--- config.mk ---
export PLATFORM = asap7
export DESIGN_NAME = char_ram_write_arbiter
export DESIGN_NICKNAME = d
export VERILOG_FILES = /design/src/rtl/char_ram_pkg.sv /design/src/rtl/char_ram_write_arbiter_picker.sv /design/src/rtl/char_ram_write_arbiter.sv
export SDC_FILE = /design/constraint.sdc
export NUM_CORES = 1
export LEC_CHECK = 0
export BUFFER_PORTS_ARGS = -buffer_cell BUFx2_ASAP7_75t_R
export CAP_MARGIN = 10
export CORE_ASPECT_RATIO = 2
export CORE_MARGIN = 3
export CORE_UTILIZATION = 47
export CORNER = TC
export DETAILED_ROUTE_END_ITERATION = 12
export HOLD_SLACK_MARGIN = 10.0
export PLACE_DENSITY_LB_ADDON = 0.12
export SYNTH_ARGS = -nofsm -noshare
export SYNTH_HDL_FRONTEND = slang
export SYNTH_SLANG_ARGS = --single-unit
export TNS_END_PERCENT = 30
--- constraint.sdc ---
# times in ps, capacitances in fF
create_clock -name clk -period 345 [get_ports clk]
set_input_delay 69 -clock clk [delete_from_list [all_inputs] [get_ports clk]]
set_output_delay 69 -clock clk [all_outputs]
set_load 5 [all_outputs]
--- src/rtl/char_ram_pkg.sv ---
// ============================================================================
// char_ram_pkg : shared constants and types for the character RAM write path
// Revision     : 1.0
// ============================================================================
`default_nettype none

package char_ram_pkg;

  localparam int CHAR_ADDR_W = 13;
  localparam int CHAR_DATA_W = 7;
  localparam int CHAR_COLS   = 80;
  localparam int CHAR_ROWS   = 60;
  localparam int CHAR_COUNT  = CHAR_COLS * CHAR_ROWS;
  localparam logic [CHAR_DATA_W-1:0] BLANK_CHAR = 7'h20;

  typedef enum logic [0:0] {
    IDLE  = 1'b0,
    CLEAR = 1'b1
  } arb_state_t;

endpackage

`default_nettype wire

--- src/rtl/char_ram_write_arbiter_picker.sv ---
// ============================================================================
// rr_priority_picker : combinational round-robin pick of the first valid
//                      requester at or after ptr (modulo NREQ)
// Revision           : 1.0
// ============================================================================
`default_nettype none

module rr_priority_picker #(
  parameter int NREQ = 3
) (
  input  logic [NREQ-1:0] valid,
  input  logic [2:0]      ptr,
  output logic [NREQ-1:0] grant,
  output logic [2:0]      idx,
  output logic            any
);

  logic [7:0] valid_ext;

  assign valid_ext = 8'(valid);

  // Scan from the farthest offset back to ptr so the closest valid wins.
  always_comb begin
    logic [3:0] sum;
    sum = '0;
    idx = '0;
    any = 1'b0;
    for (int k = NREQ - 1; k >= 0; k--) begin
      sum = {1'b0, ptr} + 4'(k);
      if (sum >= 4'(NREQ)) sum = sum - 4'(NREQ);
      if (valid_ext[sum[2:0]]) begin
        any = 1'b1;
        idx = sum[2:0];
      end
    end
  end

  assign grant = any ? (NREQ'(1) << idx) : '0;

endmodule

`default_nettype wire

--- src/rtl/char_ram_write_arbiter.sv ---
// ============================================================================
// char_ram_write_arbiter : round-robin arbiter for character RAM port A with
//                          a built-in clear sweep. Build option:
//                          CLEAR_ON_RESET_EN (blank the screen after reset).
// Revision               : 1.0
// ============================================================================
`default_nettype none

module char_ram_write_arbiter
  import char_ram_pkg::*;
#(
  parameter int NREQ       = 3,
  parameter int ADDR_W     = char_ram_pkg::CHAR_ADDR_W,
  parameter int DATA_W     = char_ram_pkg::CHAR_DATA_W,
  parameter int CHAR_COUNT = char_ram_pkg::CHAR_COUNT,
  parameter logic [DATA_W-1:0] BLANK_CHAR = DATA_W'(char_ram_pkg::BLANK_CHAR)
) (
  input  logic                   clk,
  input  logic                   rst_n,
  input  logic [NREQ-1:0]        req_valid,
  input  logic [NREQ*ADDR_W-1:0] req_addr,
  input  logic [NREQ*DATA_W-1:0] req_data,
  output logic [NREQ-1:0]        req_ready,
  input  logic                   clear_start,
  output logic                   clear_busy,
  output logic                   ram_wr_en,
  output logic [ADDR_W-1:0]      ram_addr,
  output logic [DATA_W-1:0]      ram_data,
  output logic [2:0]             grant_id,
  output logic                   drop_pulse
);

`ifdef CLEAR_ON_RESET_EN
  localparam arb_state_t RESET_STATE = CLEAR;
  localparam logic       RESET_BUSY  = 1'b1;
`else
  localparam arb_state_t RESET_STATE = IDLE;
  localparam logic       RESET_BUSY  = 1'b0;
`endif

  localparam logic [ADDR_W-1:0] LAST_CELL = ADDR_W'(CHAR_COUNT - 1);

  arb_state_t        state;
  logic [2:0]        rr_ptr;
  logic [ADDR_W-1:0] cell_cnt;

  logic [NREQ-1:0]   pick_grant;
  logic [2:0]        pick_idx;
  logic              pick_any;
  logic              transfer;
  logic [ADDR_W-1:0] sel_addr;
  logic [DATA_W-1:0] sel_data;
  logic              sel_in_range;
  logic [2:0]        next_ptr;
  logic [ADDR_W-1:0] sweep_addr;

  rr_priority_picker #(
    .NREQ (NREQ)
  ) u_picker (
    .valid (req_valid),
    .ptr   (rr_ptr),
    .grant (pick_grant),
    .idx   (pick_idx),
    .any   (pick_any)
  );

  // A clear request pre-empts arbitration in the same cycle.
  assign transfer  = (state == IDLE) && !clear_start && pick_any;
  assign req_ready = transfer ? pick_grant : '0;

  always_comb begin
    sel_addr = '0;
    sel_data = '0;
    for (int i = 0; i < NREQ; i++) begin
      if (pick_grant[i]) begin
        sel_addr = req_addr[i*ADDR_W +: ADDR_W];
        sel_data = req_data[i*DATA_W +: DATA_W];
      end
    end
  end

  assign sel_in_range = (sel_addr < ADDR_W'(CHAR_COUNT));
  assign next_ptr     = (pick_idx == 3'(NREQ - 1)) ? 3'd0 : pick_idx + 3'd1;
  assign sweep_addr   = clear_start ? '0 : cell_cnt;

  always_ff @(posedge clk or negedge rst_n) begin
    if (!rst_n) begin
      state      <= RESET_STATE;
      rr_ptr     <= '0;
      cell_cnt   <= '0;
      ram_wr_en  <= 1'b0;
      ram_addr   <= '0;
      ram_data   <= '0;
      grant_id   <= '0;
      drop_pulse <= 1'b0;
      clear_busy <= RESET_BUSY;
    end else begin
      ram_wr_en  <= 1'b0;
      drop_pulse <= 1'b0;
      case (state)
        IDLE: begin
          if (clear_start) begin
            state      <= CLEAR;
            cell_cnt   <= '0;
            clear_busy <= 1'b1;
          end else if (transfer) begin
            rr_ptr   <= next_ptr;
            grant_id <= pick_idx;
            if (sel_in_range) begin
              ram_wr_en <= 1'b1;
              ram_addr  <= sel_addr;
              ram_data  <= sel_data;
            end else begin
              drop_pulse <= 1'b1;
            end
          end
        end
        CLEAR: begin
          ram_wr_en <= 1'b1;
          ram_addr  <= sweep_addr;
          ram_data  <= BLANK_CHAR;
          cell_cnt  <= sweep_addr + 1'b1;
          if (sweep_addr == LAST_CELL) begin
            state      <= IDLE;
            clear_busy <= 1'b0;
          end
        end
      endcase
    end
  end

endmodule

`default_nettype wire

==> results of run 1 <==
## state kept, by name, summed over array words and instances (netlist names), 2 cells and up
signal and cells:
grant_id 2, ram_addr 13, cell_cnt 13, ram_data 7
## worst max-delay path by stage
stage / to / slack, ps / cells after the start / start
floorplan: ram_addr[1] / -39 / 11 / grant_id[0]
global placement: ram_addr[10] / -28 / 8 / req_valid[2]
detailed placement: ram_addr[10] / -33 / 8 / req_valid[2]
CTS: req_ready[1] / -22 / 6 / grant_id[0]
global route: req_ready[1] / -33 / 6 / grant_id[0]
finish: req_ready[1] / -22 / 6 / grant_id[0]
## stage by stage
| stage | total power, uW | setup WS (ps) |
|---|---|---|
| 6_report | 263 | -21.8 |
| 5_1_grt | 272 | -33.4 |
| 4_1_cts | 264 | -21.9 |
| 3_5_place_dp | 178 | -33.4 |
| 3_3_place_gp | 178 | -28.5 |
| 2_1_floorplan | 142 | -39.3 |
## per-layer routing
metal,GRT usage,up-vias,part of all wire
M7,0,-,0
M6,0,4,0
M5,0.0453,4,0.12
M4,0.0457,72,0.16
M3,0.115,198,0.47
M2,0.0799,1689,0.24
M1,-,1224,-
## layout make-up
| cell class | instances | area [um^2] | area share |
|---|---|---|---|
| Sequential cell | 40 | 15.2 | 0.288 |
| Multi-Input combinational cell | 162 | 19.2 | 0.365 |
| Tap cell | 90 | 2.62 | 0.0499 |
| Tie cell | 41 | 1.79 | 0.0341 |
| Clock inverter | 3 | 0.277 | 0.00527 |
| Inverter | 35 | 1.60 | 0.0305 |
| Timing Repair Buffer | 142 | 11.4 | 0.217 |
| Clock buffer | 5 | 0.510 | 0.00970 |
## worst max-delay path: stages, from the launching register on
cell and delay (ps):
DFFASRHQNx1 74, INVx4 15, AO21x1 24, AOI221x1 41
BUFx6f 30, AND3x1 29, BUFx3 26
## synth_stat cells (all sizes together) (7+ instances only)
master     count  area [um^2]
NAND2          7        0.671
DFFASRHQN     40         15.2
AO222         16         2.80
INV           35         1.59
AO21          26         2.29
AND3           9        0.816
AND2           7        0.612
BUF           16         1.34
OR3           11        0.962
OR2           10        0.875
AO221          7         1.02
NOR2          19         1.66
## timing repair
action | CTS | global route
resized for setup | 12 | 2
setup buffers | 4 | 1
gates cloned | 2 | 0
endpoints found under the setup margin | 24 | 24
pin swaps | 19 | 4
## kinds of logic after synthesis
logic type	count (synthesis)	synth area share
other	2	0.00239
flip-flops	40	0.414
XOR/XNOR	6	0.0263
AND/OR/NAND/NOR	77	0.197
AO/OA/AOI/OAI	77	0.280
buffers and inverters	51	0.0801
## power groups by stage
stage	clock, uW	combinational, uW	sequential (uW)
2_1_floorplan	0	49.3	92.7
3_3_place_gp	0	85.3	92.4
3_5_place_dp	0	86.1	92.4
4_1_cts	85.1	89.0	89.5
5_1_grt	89.1	93.4	89.7
6_report	84.1	89.2	89.5
==> impl_metrics.ini, run 1 <==
[outcome]
status = finished with violations
violations = setup timing

[clock_tree]
clkTransAtPathRegs_ps = 27
clock_path_buffers = 2
clk_latency_ps = 58
cts_hold_buf = 0
cts_tree = done
cts_sinks = 40
cts_made_buffers = 5
h-tree-depth = 2
ctsRootBufferMaster = BUFx4

[global_route]
grt_start_max_net_pins = 41
grt-ovfl-total = 0
grt_usage = 0.0576
grt_pass1_vias = 3220
grt_pass1_wl_mm = 1.64

[synth]
ys_ff_latch = 40
netlist_area_um2 = 36.6
synth_area_per_cell_um2 = 0.145
yosysWarnings = 1
ys_async_sr_fraction = 1.00
ys.flop_type = DFFASRHQNx1
yosysSeqAreaShare = 0.414
yosysUniqueCellTypes = 37
syn-instance-count = 253

[timing]
finalHoldViolCount = 0
setup_tns_ps = -410
fin_ws_ps = -21.8
fmax_ghz = 2.73
period_minus_slack_ps = 367
slew_violations = 0
rsz0062_at_grt = yes
setup_viol = 23
worst_slew_pin_slew_ps = 179
hold-worst-slack_ps = 35.1
finClkSkew_ps = 3.57
fin_crit_sh = 1.06
slew_headroom = 0.439

[pwr]
switching_share = 0.371
power.density_nw_per_um2 = 5000
p_seq_frac = 0.341
p_leak_uw = 0.0428
ir_drop_uv = 1720
clkPwrFrac = 0.320
internal-power_uw = 165
power_frac_comb = 0.339
p_sw_uw = 97.5

[die]
dieArea_um2 = 226
core_um2 = 75.5
start_util = 0.485
dieHeight_um = 18.5
rows = 45
ios = 95
fp.dieW_um = 12.2

[run]
drv_cap = 0

[layout]
area_growth_pct = 43.7
mostFrequentLayoutCell = BUFx2
most-common-layout-cells = BUFx2, BUFx3, DFFASRHQNx1, TIEHIx1, INVx1
design_area_um2 = 52.6
drive_above_1_share = 0.495
stdcell_count = 518
nets = 493
fillers = 467
fin_util = 0.697
antenna_cells = 0

[worst_setup_path]
crit_arrival_ps = 298
worst_setup_path_start_kind = register
crit_required_ps = 276
critPathMaxFanout = 7
path_class = register to primary output
ff2ff_setup_slack_ps = -20
timing.rr.start = grant_id[0]
rr_worst_depth = 9
r2r-end = ram_addr[10]
cp-end-kind = primary output

[routing]
first_iter_violations = 115
antenna_left = 0
m2_length_um = 256
viasPerCell = 6.16
drcViolationCount = 0
wl_m4_um = 174
vias = 3191
dr_wl_m3_um = 512
wire_per_inst_um = 2.08
route.final.wire_length_mm = 1.08
drtPass1Iterations = 4

[place]
routabilityCongestion = 0.519
port_buffers = 93
place_area_um2 = 50.6
place_hpwl_um = 910
placedCellCount = 503

[hold_path]
hold_start = req_addr[14]
hold_path.class = input pin to register
hold_path_depth = 3
holdPathEnd = ram_addr[1]
(Power assumes the default switching activity.)
==> run 2, diff against run 1 <==
--- a/config.mk
+++ b/config.mk
@@ -9,7 +9,7 @@
 export CAP_MARGIN = 10
 export CORE_ASPECT_RATIO = 2
 export CORE_MARGIN = 3
-export CORE_UTILIZATION = 47
+export CORE_UTILIZATION = 55
 export CORNER = TC
 export DETAILED_ROUTE_END_ITERATION = 12
 export HOLD_SLACK_MARGIN = 10.0
==> constraint.sdc (replaced) <==
# times in ps, capacitances in fF
create_clock -name clk -period 430 [get_ports clk]
set_input_delay 86 -clock clk [delete_from_list [all_inputs] [get_ports clk]]
set_output_delay 86 -clock clk [all_outputs]
set_load 1 [all_outputs]
==> run 2 against run 1 <==
  * The flow now finishes without violations
  * Routed wire length down 5.8%
  * Cell count decreased by 9.8%
  * Critical path type is now register to register
  * Sequential share of layout area up 3.0 points
  * Setup slack improved by 54 ps
  * Non-clock buffer count shrank 41
  * Clock-buffer cell count grew 1
  * Utilization is 5.6 points higher
  * Combinational power shrank 40%
  * Critical path depth increased by 2
  * Largest cell class unchanged
  * Register-to-register slack better by 53 ps
  * Worst hold slack gained 17 ps
==> impl_metrics.ini, run 2 (synthesized netlist as in run 1, its figures left out) <==
[timing]
slew_violations = 0
finalHoldViolCount = 0
worst_slew_pin_slew_ps = 177
finClkSkew_ps = 4.02
period_minus_slack_ps = 397
setup_tns_ps = 0
slew_headroom = 0.447
fin_crit_sh = 0.924
setup_viol = 0
rsz0062_at_grt = no
fmax_ghz = 2.52

[clock_tree]
cts_hold_buf = 0
clk_latency_ps = 58
cts_made_buffers = 5
post_cts.repair.setup_buffers = 0
clkTransAtPathRegs_ps = 25
clock_path_buffers = 2
ctsRootBufferMaster = BUFx4
cts_sinks = 40
cts-resized-gates = 0
h-tree-depth = 2
cts_tree = done

[die]
core_um2 = 63.4
ios = 95
dieArea_um2 = 206
rows = 41
start_util = 0.578
fp.dieW_um = 11.8
dieHeight_um = 17.5

[global_route]
grt_usage = 0.0598
grt_start_max_net_pins = 41
grt_pass1_vias = 3031
grt-ovfl-total = 0
grt_pass1_wl_mm = 1.54

[place]
port_buffers = 93
placedCellCount = 459
place_hpwl_um = 865
routabilityCongestion = 0.524

[pwr]
power.density_nw_per_um2 = 4160
p_leak_uw = 0.0351
ir_drop_uv = 4170

[routing]
wire_per_inst_um = 2.17
first_iter_violations = 106
drtPass1Iterations = 4
drcViolationCount = 0
m2_length_um = 228
antenna_left = 0
wl_m4_um = 185
route.final.wire_length_mm = 1.02
dr_wl_m3_um = 461
vias = 3019
viasPerCell = 6.46

[hold_path]
hold_path_depth = 2
hold_start = clear_start
holdPathEnd = cell_cnt[4]
hold_path.class = input pin to register

[worst_setup_path]
critPathMaxFanout = 12
crit_required_ps = 471
crit_path_cell_trace = INVx4 > AND3x2 > AO21x1 > AO222x2 > AO21x1 > AO21x1 > AND3x2 > AO221x1
crit_arrival_ps = 438
r2r-end = ram_addr[4]
crit_start = grant_id[0]
worst_setup_path_start_kind = register
slowest_delay_ps = 84
timing.rr.start = grant_id[0]
cp-end-kind = register
path_class = register to register
ff2ff_setup_slack_ps = 33
cp_slowest_cell = DFFASRHQNx1
rr_worst_depth = 8
cp_common_cell = AO21x1

[layout]
reg_top3 = cell_cnt x13, ram_addr x13, ram_data x7
fillers = 363
mostFrequentLayoutCell = BUFx2
fin_util = 0.753
nets = 450
most-common-layout-cells = BUFx2, DFFASRHQNx1, TIEHIx1, INVx1, AO21x1
drive_above_1_share = 0.429
area_growth_pct = 30.4
stdcell_count = 467
antenna_cells = 0

[outcome]
status = finished, final reports clean

[run]
drv_cap = 0
-- run 2: cell types whose count changed in the layout (fill, tap and decap cells not counted), sizes merged --
cell / change
NAND2: -1
AND3: -1
BUF: -40
INV: -1
-- run 2: critical path: cells and delay by family (launching register included) --
family | cells | cell delay (ps)
DFF | 1 | 84
AOI/OAI and AO/OA | 5 | 180
buffers and inverters | 1 | 21
and+or+nand+nor | 2 | 93
-- run 2: how the worst max path moves through the flow --
stage	to	slack [ps]	cells past startpoint
3_3_place_gp	ram_addr[10]	21	9
4_1_cts	ram_addr[4]	35	8
3_5_place_dp	ram_addr[4]	11	9
5_1_grt	ram_addr[4]	22	8
2_1_floorplan	ram_addr[11]	40	11
6_report	ram_addr[4]	33	8
-- run 2: layer usage --
layer / share of wire / global-route usage
M2: 0.22 / 0.0827
M6: 0 / 0
M4: 0.18 / 0.0532
M3: 0.45 / 0.113
M5: 0.14 / 0.0499
M7: 0 / 0
-- run 2: final cells by class --
type,instances,area (um^2),share of cell area
multi-input cells,160,18.4,0.386
flip-flops and latches,40,15.2,0.318
repair buffers,101,7.48,0.157
well taps,82,2.39,0.0501
tie cells,41,1.79,0.0376
inverters,35,1.59,0.0333
clock buffers,6,0.714,0.0150
clock inverters,2,0.160,0.00336
-- run 2: through the flow --
stage               setup WS, ps  cell area, um^2  hold slack, ps  power, uW
global placement            21.4             46.8            63.6        128
finish                      32.7             47.7            52.3        198
floorplan                   39.7             38.3            59.4        111
CTS                         35.1             47.7            52.1        198
detailed placement          10.7             46.8            64.3        128
global route                21.9             47.7            50.9        205
-- run 2: report_power, final --
group	switching, uW	leakage [uW]	total [uW]	internal (uW)
clock network	39.3	0.00108	72.2	32.9
logic	26.8	0.0280	53.5	26.6
registers	3.06	0.00602	72.6	69.5
total	69.2	0.0351	198	129
==> run 3, diff against run 2 <==
--- a/config.mk
+++ b/config.mk
@@ -7,7 +7,6 @@
 export LEC_CHECK = 0
 export BUFFER_PORTS_ARGS = -buffer_cell BUFx2_ASAP7_75t_R
 export CAP_MARGIN = 10
-export CORE_ASPECT_RATIO = 2
 export CORE_MARGIN = 3
 export CORE_UTILIZATION = 55
 export CORNER = TC
==> run 3 against run 2 <==
  * Via count fell by 0.83%
  * Cell count is 5.4% lower
  * Sequential cell count is the same
  * Sequential power decreased by 0.6%
  * Routed wire length up 0.39%
  * Critical path type unchanged
  * Critical endpoint is now ram_addr[10]
  * Largest power group unchanged
==> impl_metrics.ini, run 3 (synthesized netlist as in run 1, its figures left out) <==
[outcome]
status = finished, final reports clean

[routing]
viasPerCell = 6.77
drcViolationCount = 0
drtPass1Iterations = 3
route.final.wire_length_mm = 1.02
wire_per_inst_um = 2.31
antenna_left = 0
first_iter_violations = 72
vias = 2994

[place]
place_hpwl_um = 853
place_area_um2 = 46.0
routabilityCongestion = 0.544
port_buffers = 93

[worst_setup_path]
crit_end = ram_addr[10]
crit_required_ps = 468
cp-end-kind = register
crit_start = grant_id[0]
r2r-end = ram_addr[10]
ff2ff_setup_slack_ps = 33
crit_arrival_ps = 435
critPathMaxFanout = 16
path_class = register to register
worst_setup_path_start_kind = register
timing.rr.start = grant_id[0]
rr_worst_depth = 8

[clock_tree]
cts_sinks = 40
clk_latency_ps = 55
ctsRootBufferMaster = BUFx2
clock_path_buffers = 2
cts_tree = done
clkTransAtPathRegs_ps = 40
cts_hold_buf = 0
cts_made_buffers = 5
cts-resized-gates = 0
post_cts.repair.setup_buffers = 0
h-tree-depth = 2

[timing]
setup_viol = 0
slew_headroom = 0.407
period_minus_slack_ps = 397
slew_violations = 0
setup_tns_ps = 0
worst_slew_pin_slew_ps = 190
finalHoldViolCount = 0
rsz0062_at_grt = no
fin_crit_sh = 0.923
fmax_ghz = 2.52
finClkSkew_ps = 5.25

[run]
drv_cap = 0

[die]
dieHeight_um = 14.2
rows = 29
dieArea_um2 = 200
fp.dieW_um = 14.2
ios = 95
core_um2 = 63.4
start_util = 0.577

[layout]
design_area_um2 = 46.9
fin_util = 0.740
mostFrequentLayoutCell = BUFx2
most-common-layout-cells = BUFx2, DFFASRHQNx1, TIEHIx1, INVx1, AO21x1
drive_above_1_share = 0.427
nets = 449
reg_top3 = cell_cnt x13, ram_addr x13, ram_data x7
antenna_cells = 0
area_growth_pct = 28.2

[global_route]
grt_start_max_net_pins = 41
grt_pass1_vias = 2968
grt_pass1_wl_mm = 1.54
grt_usage = 0.0612
grt-ovfl-total = 0

[pwr]
p_leak_uw = 0.0349
power.density_nw_per_um2 = 4200
ir_drop_uv = 1390

[hold_path]
hold_path.class = input pin to register
## run 3: changes by cell type in the layout (fill, tap and decap cells not counted), sizes merged
cell / before / now
INV: 37 / 36
## run 3: metal layers
metal  wire length (um)  part of all wire  vias to the layer above  track usage
M2                  281              0.28                     1566        0.105
M3                  401              0.39                      226       0.0997
M6                    0                 0                        0            0
M7                    0                 0                        -            0
M5                  109              0.11                        2       0.0385
M1                    -                 -                     1134            -
M4                  226              0.22                       66       0.0656
## run 3: worst max-delay path: stages (launching register included)
cell and delay, ps:
DFFASRHQNx1 87, INVx4 20, AO21x1 22, AOI221x1 42, AO222x2 60, OR3x1 36
AO21x1 35, NAND2x2 36, AO221x1 38
## run 3: how the worst min path moves through the flow
stage,startpoint,to,cells after the start
after floorplan,ram_addr[9],ram_addr[9],1
after global placement,ram_addr[9],ram_addr[9],1
after detailed placement,ram_addr[8],ram_addr[8],1
after CTS,clear_start,cell_cnt[4],2
after global routing,clear_start,cell_cnt[4],2
final,clear_start,cell_cnt[4],2
## run 3: power breakdown
part	leakage, uW	internal, uW	switching [uW]
Sequential	0.00602	69.1	3.07
Clock	0.00108	32.8	38.3
Combinational	0.0278	26.6	27.0
## run 3: metrics by stage
step / worst slack, ps / std cells / power (uW) / hold WS, ps
finish: 33.1 / 442 / 197 / 47.9
global route: 18.1 / 442 / 204 / 44.5
CTS: 35.8 / 442 / 197 / 46.8
detailed placement: 18.1 / 434 / 128 / 64.5
global placement: 23.6 / 434 / 128 / 63.6
floorplan: 39.7 / 292 / 111 / 59.4
## run 3: area by class of cell
| type | instances | area [um^2] |
|---|---|---|
| tie | 41 | 1.79 |
| clock inverter | 1 | 0.102 |
| sequential | 40 | 15.2 |
| fill | 376 | 16.5 |
| clock buffer | 7 | 0.773 |
| timing repair buffer | 100 | 7.39 |
| multi-input combinational | 160 | 18.4 |
| tap | 58 | 1.69 |
| inverter | 35 | 1.59 |
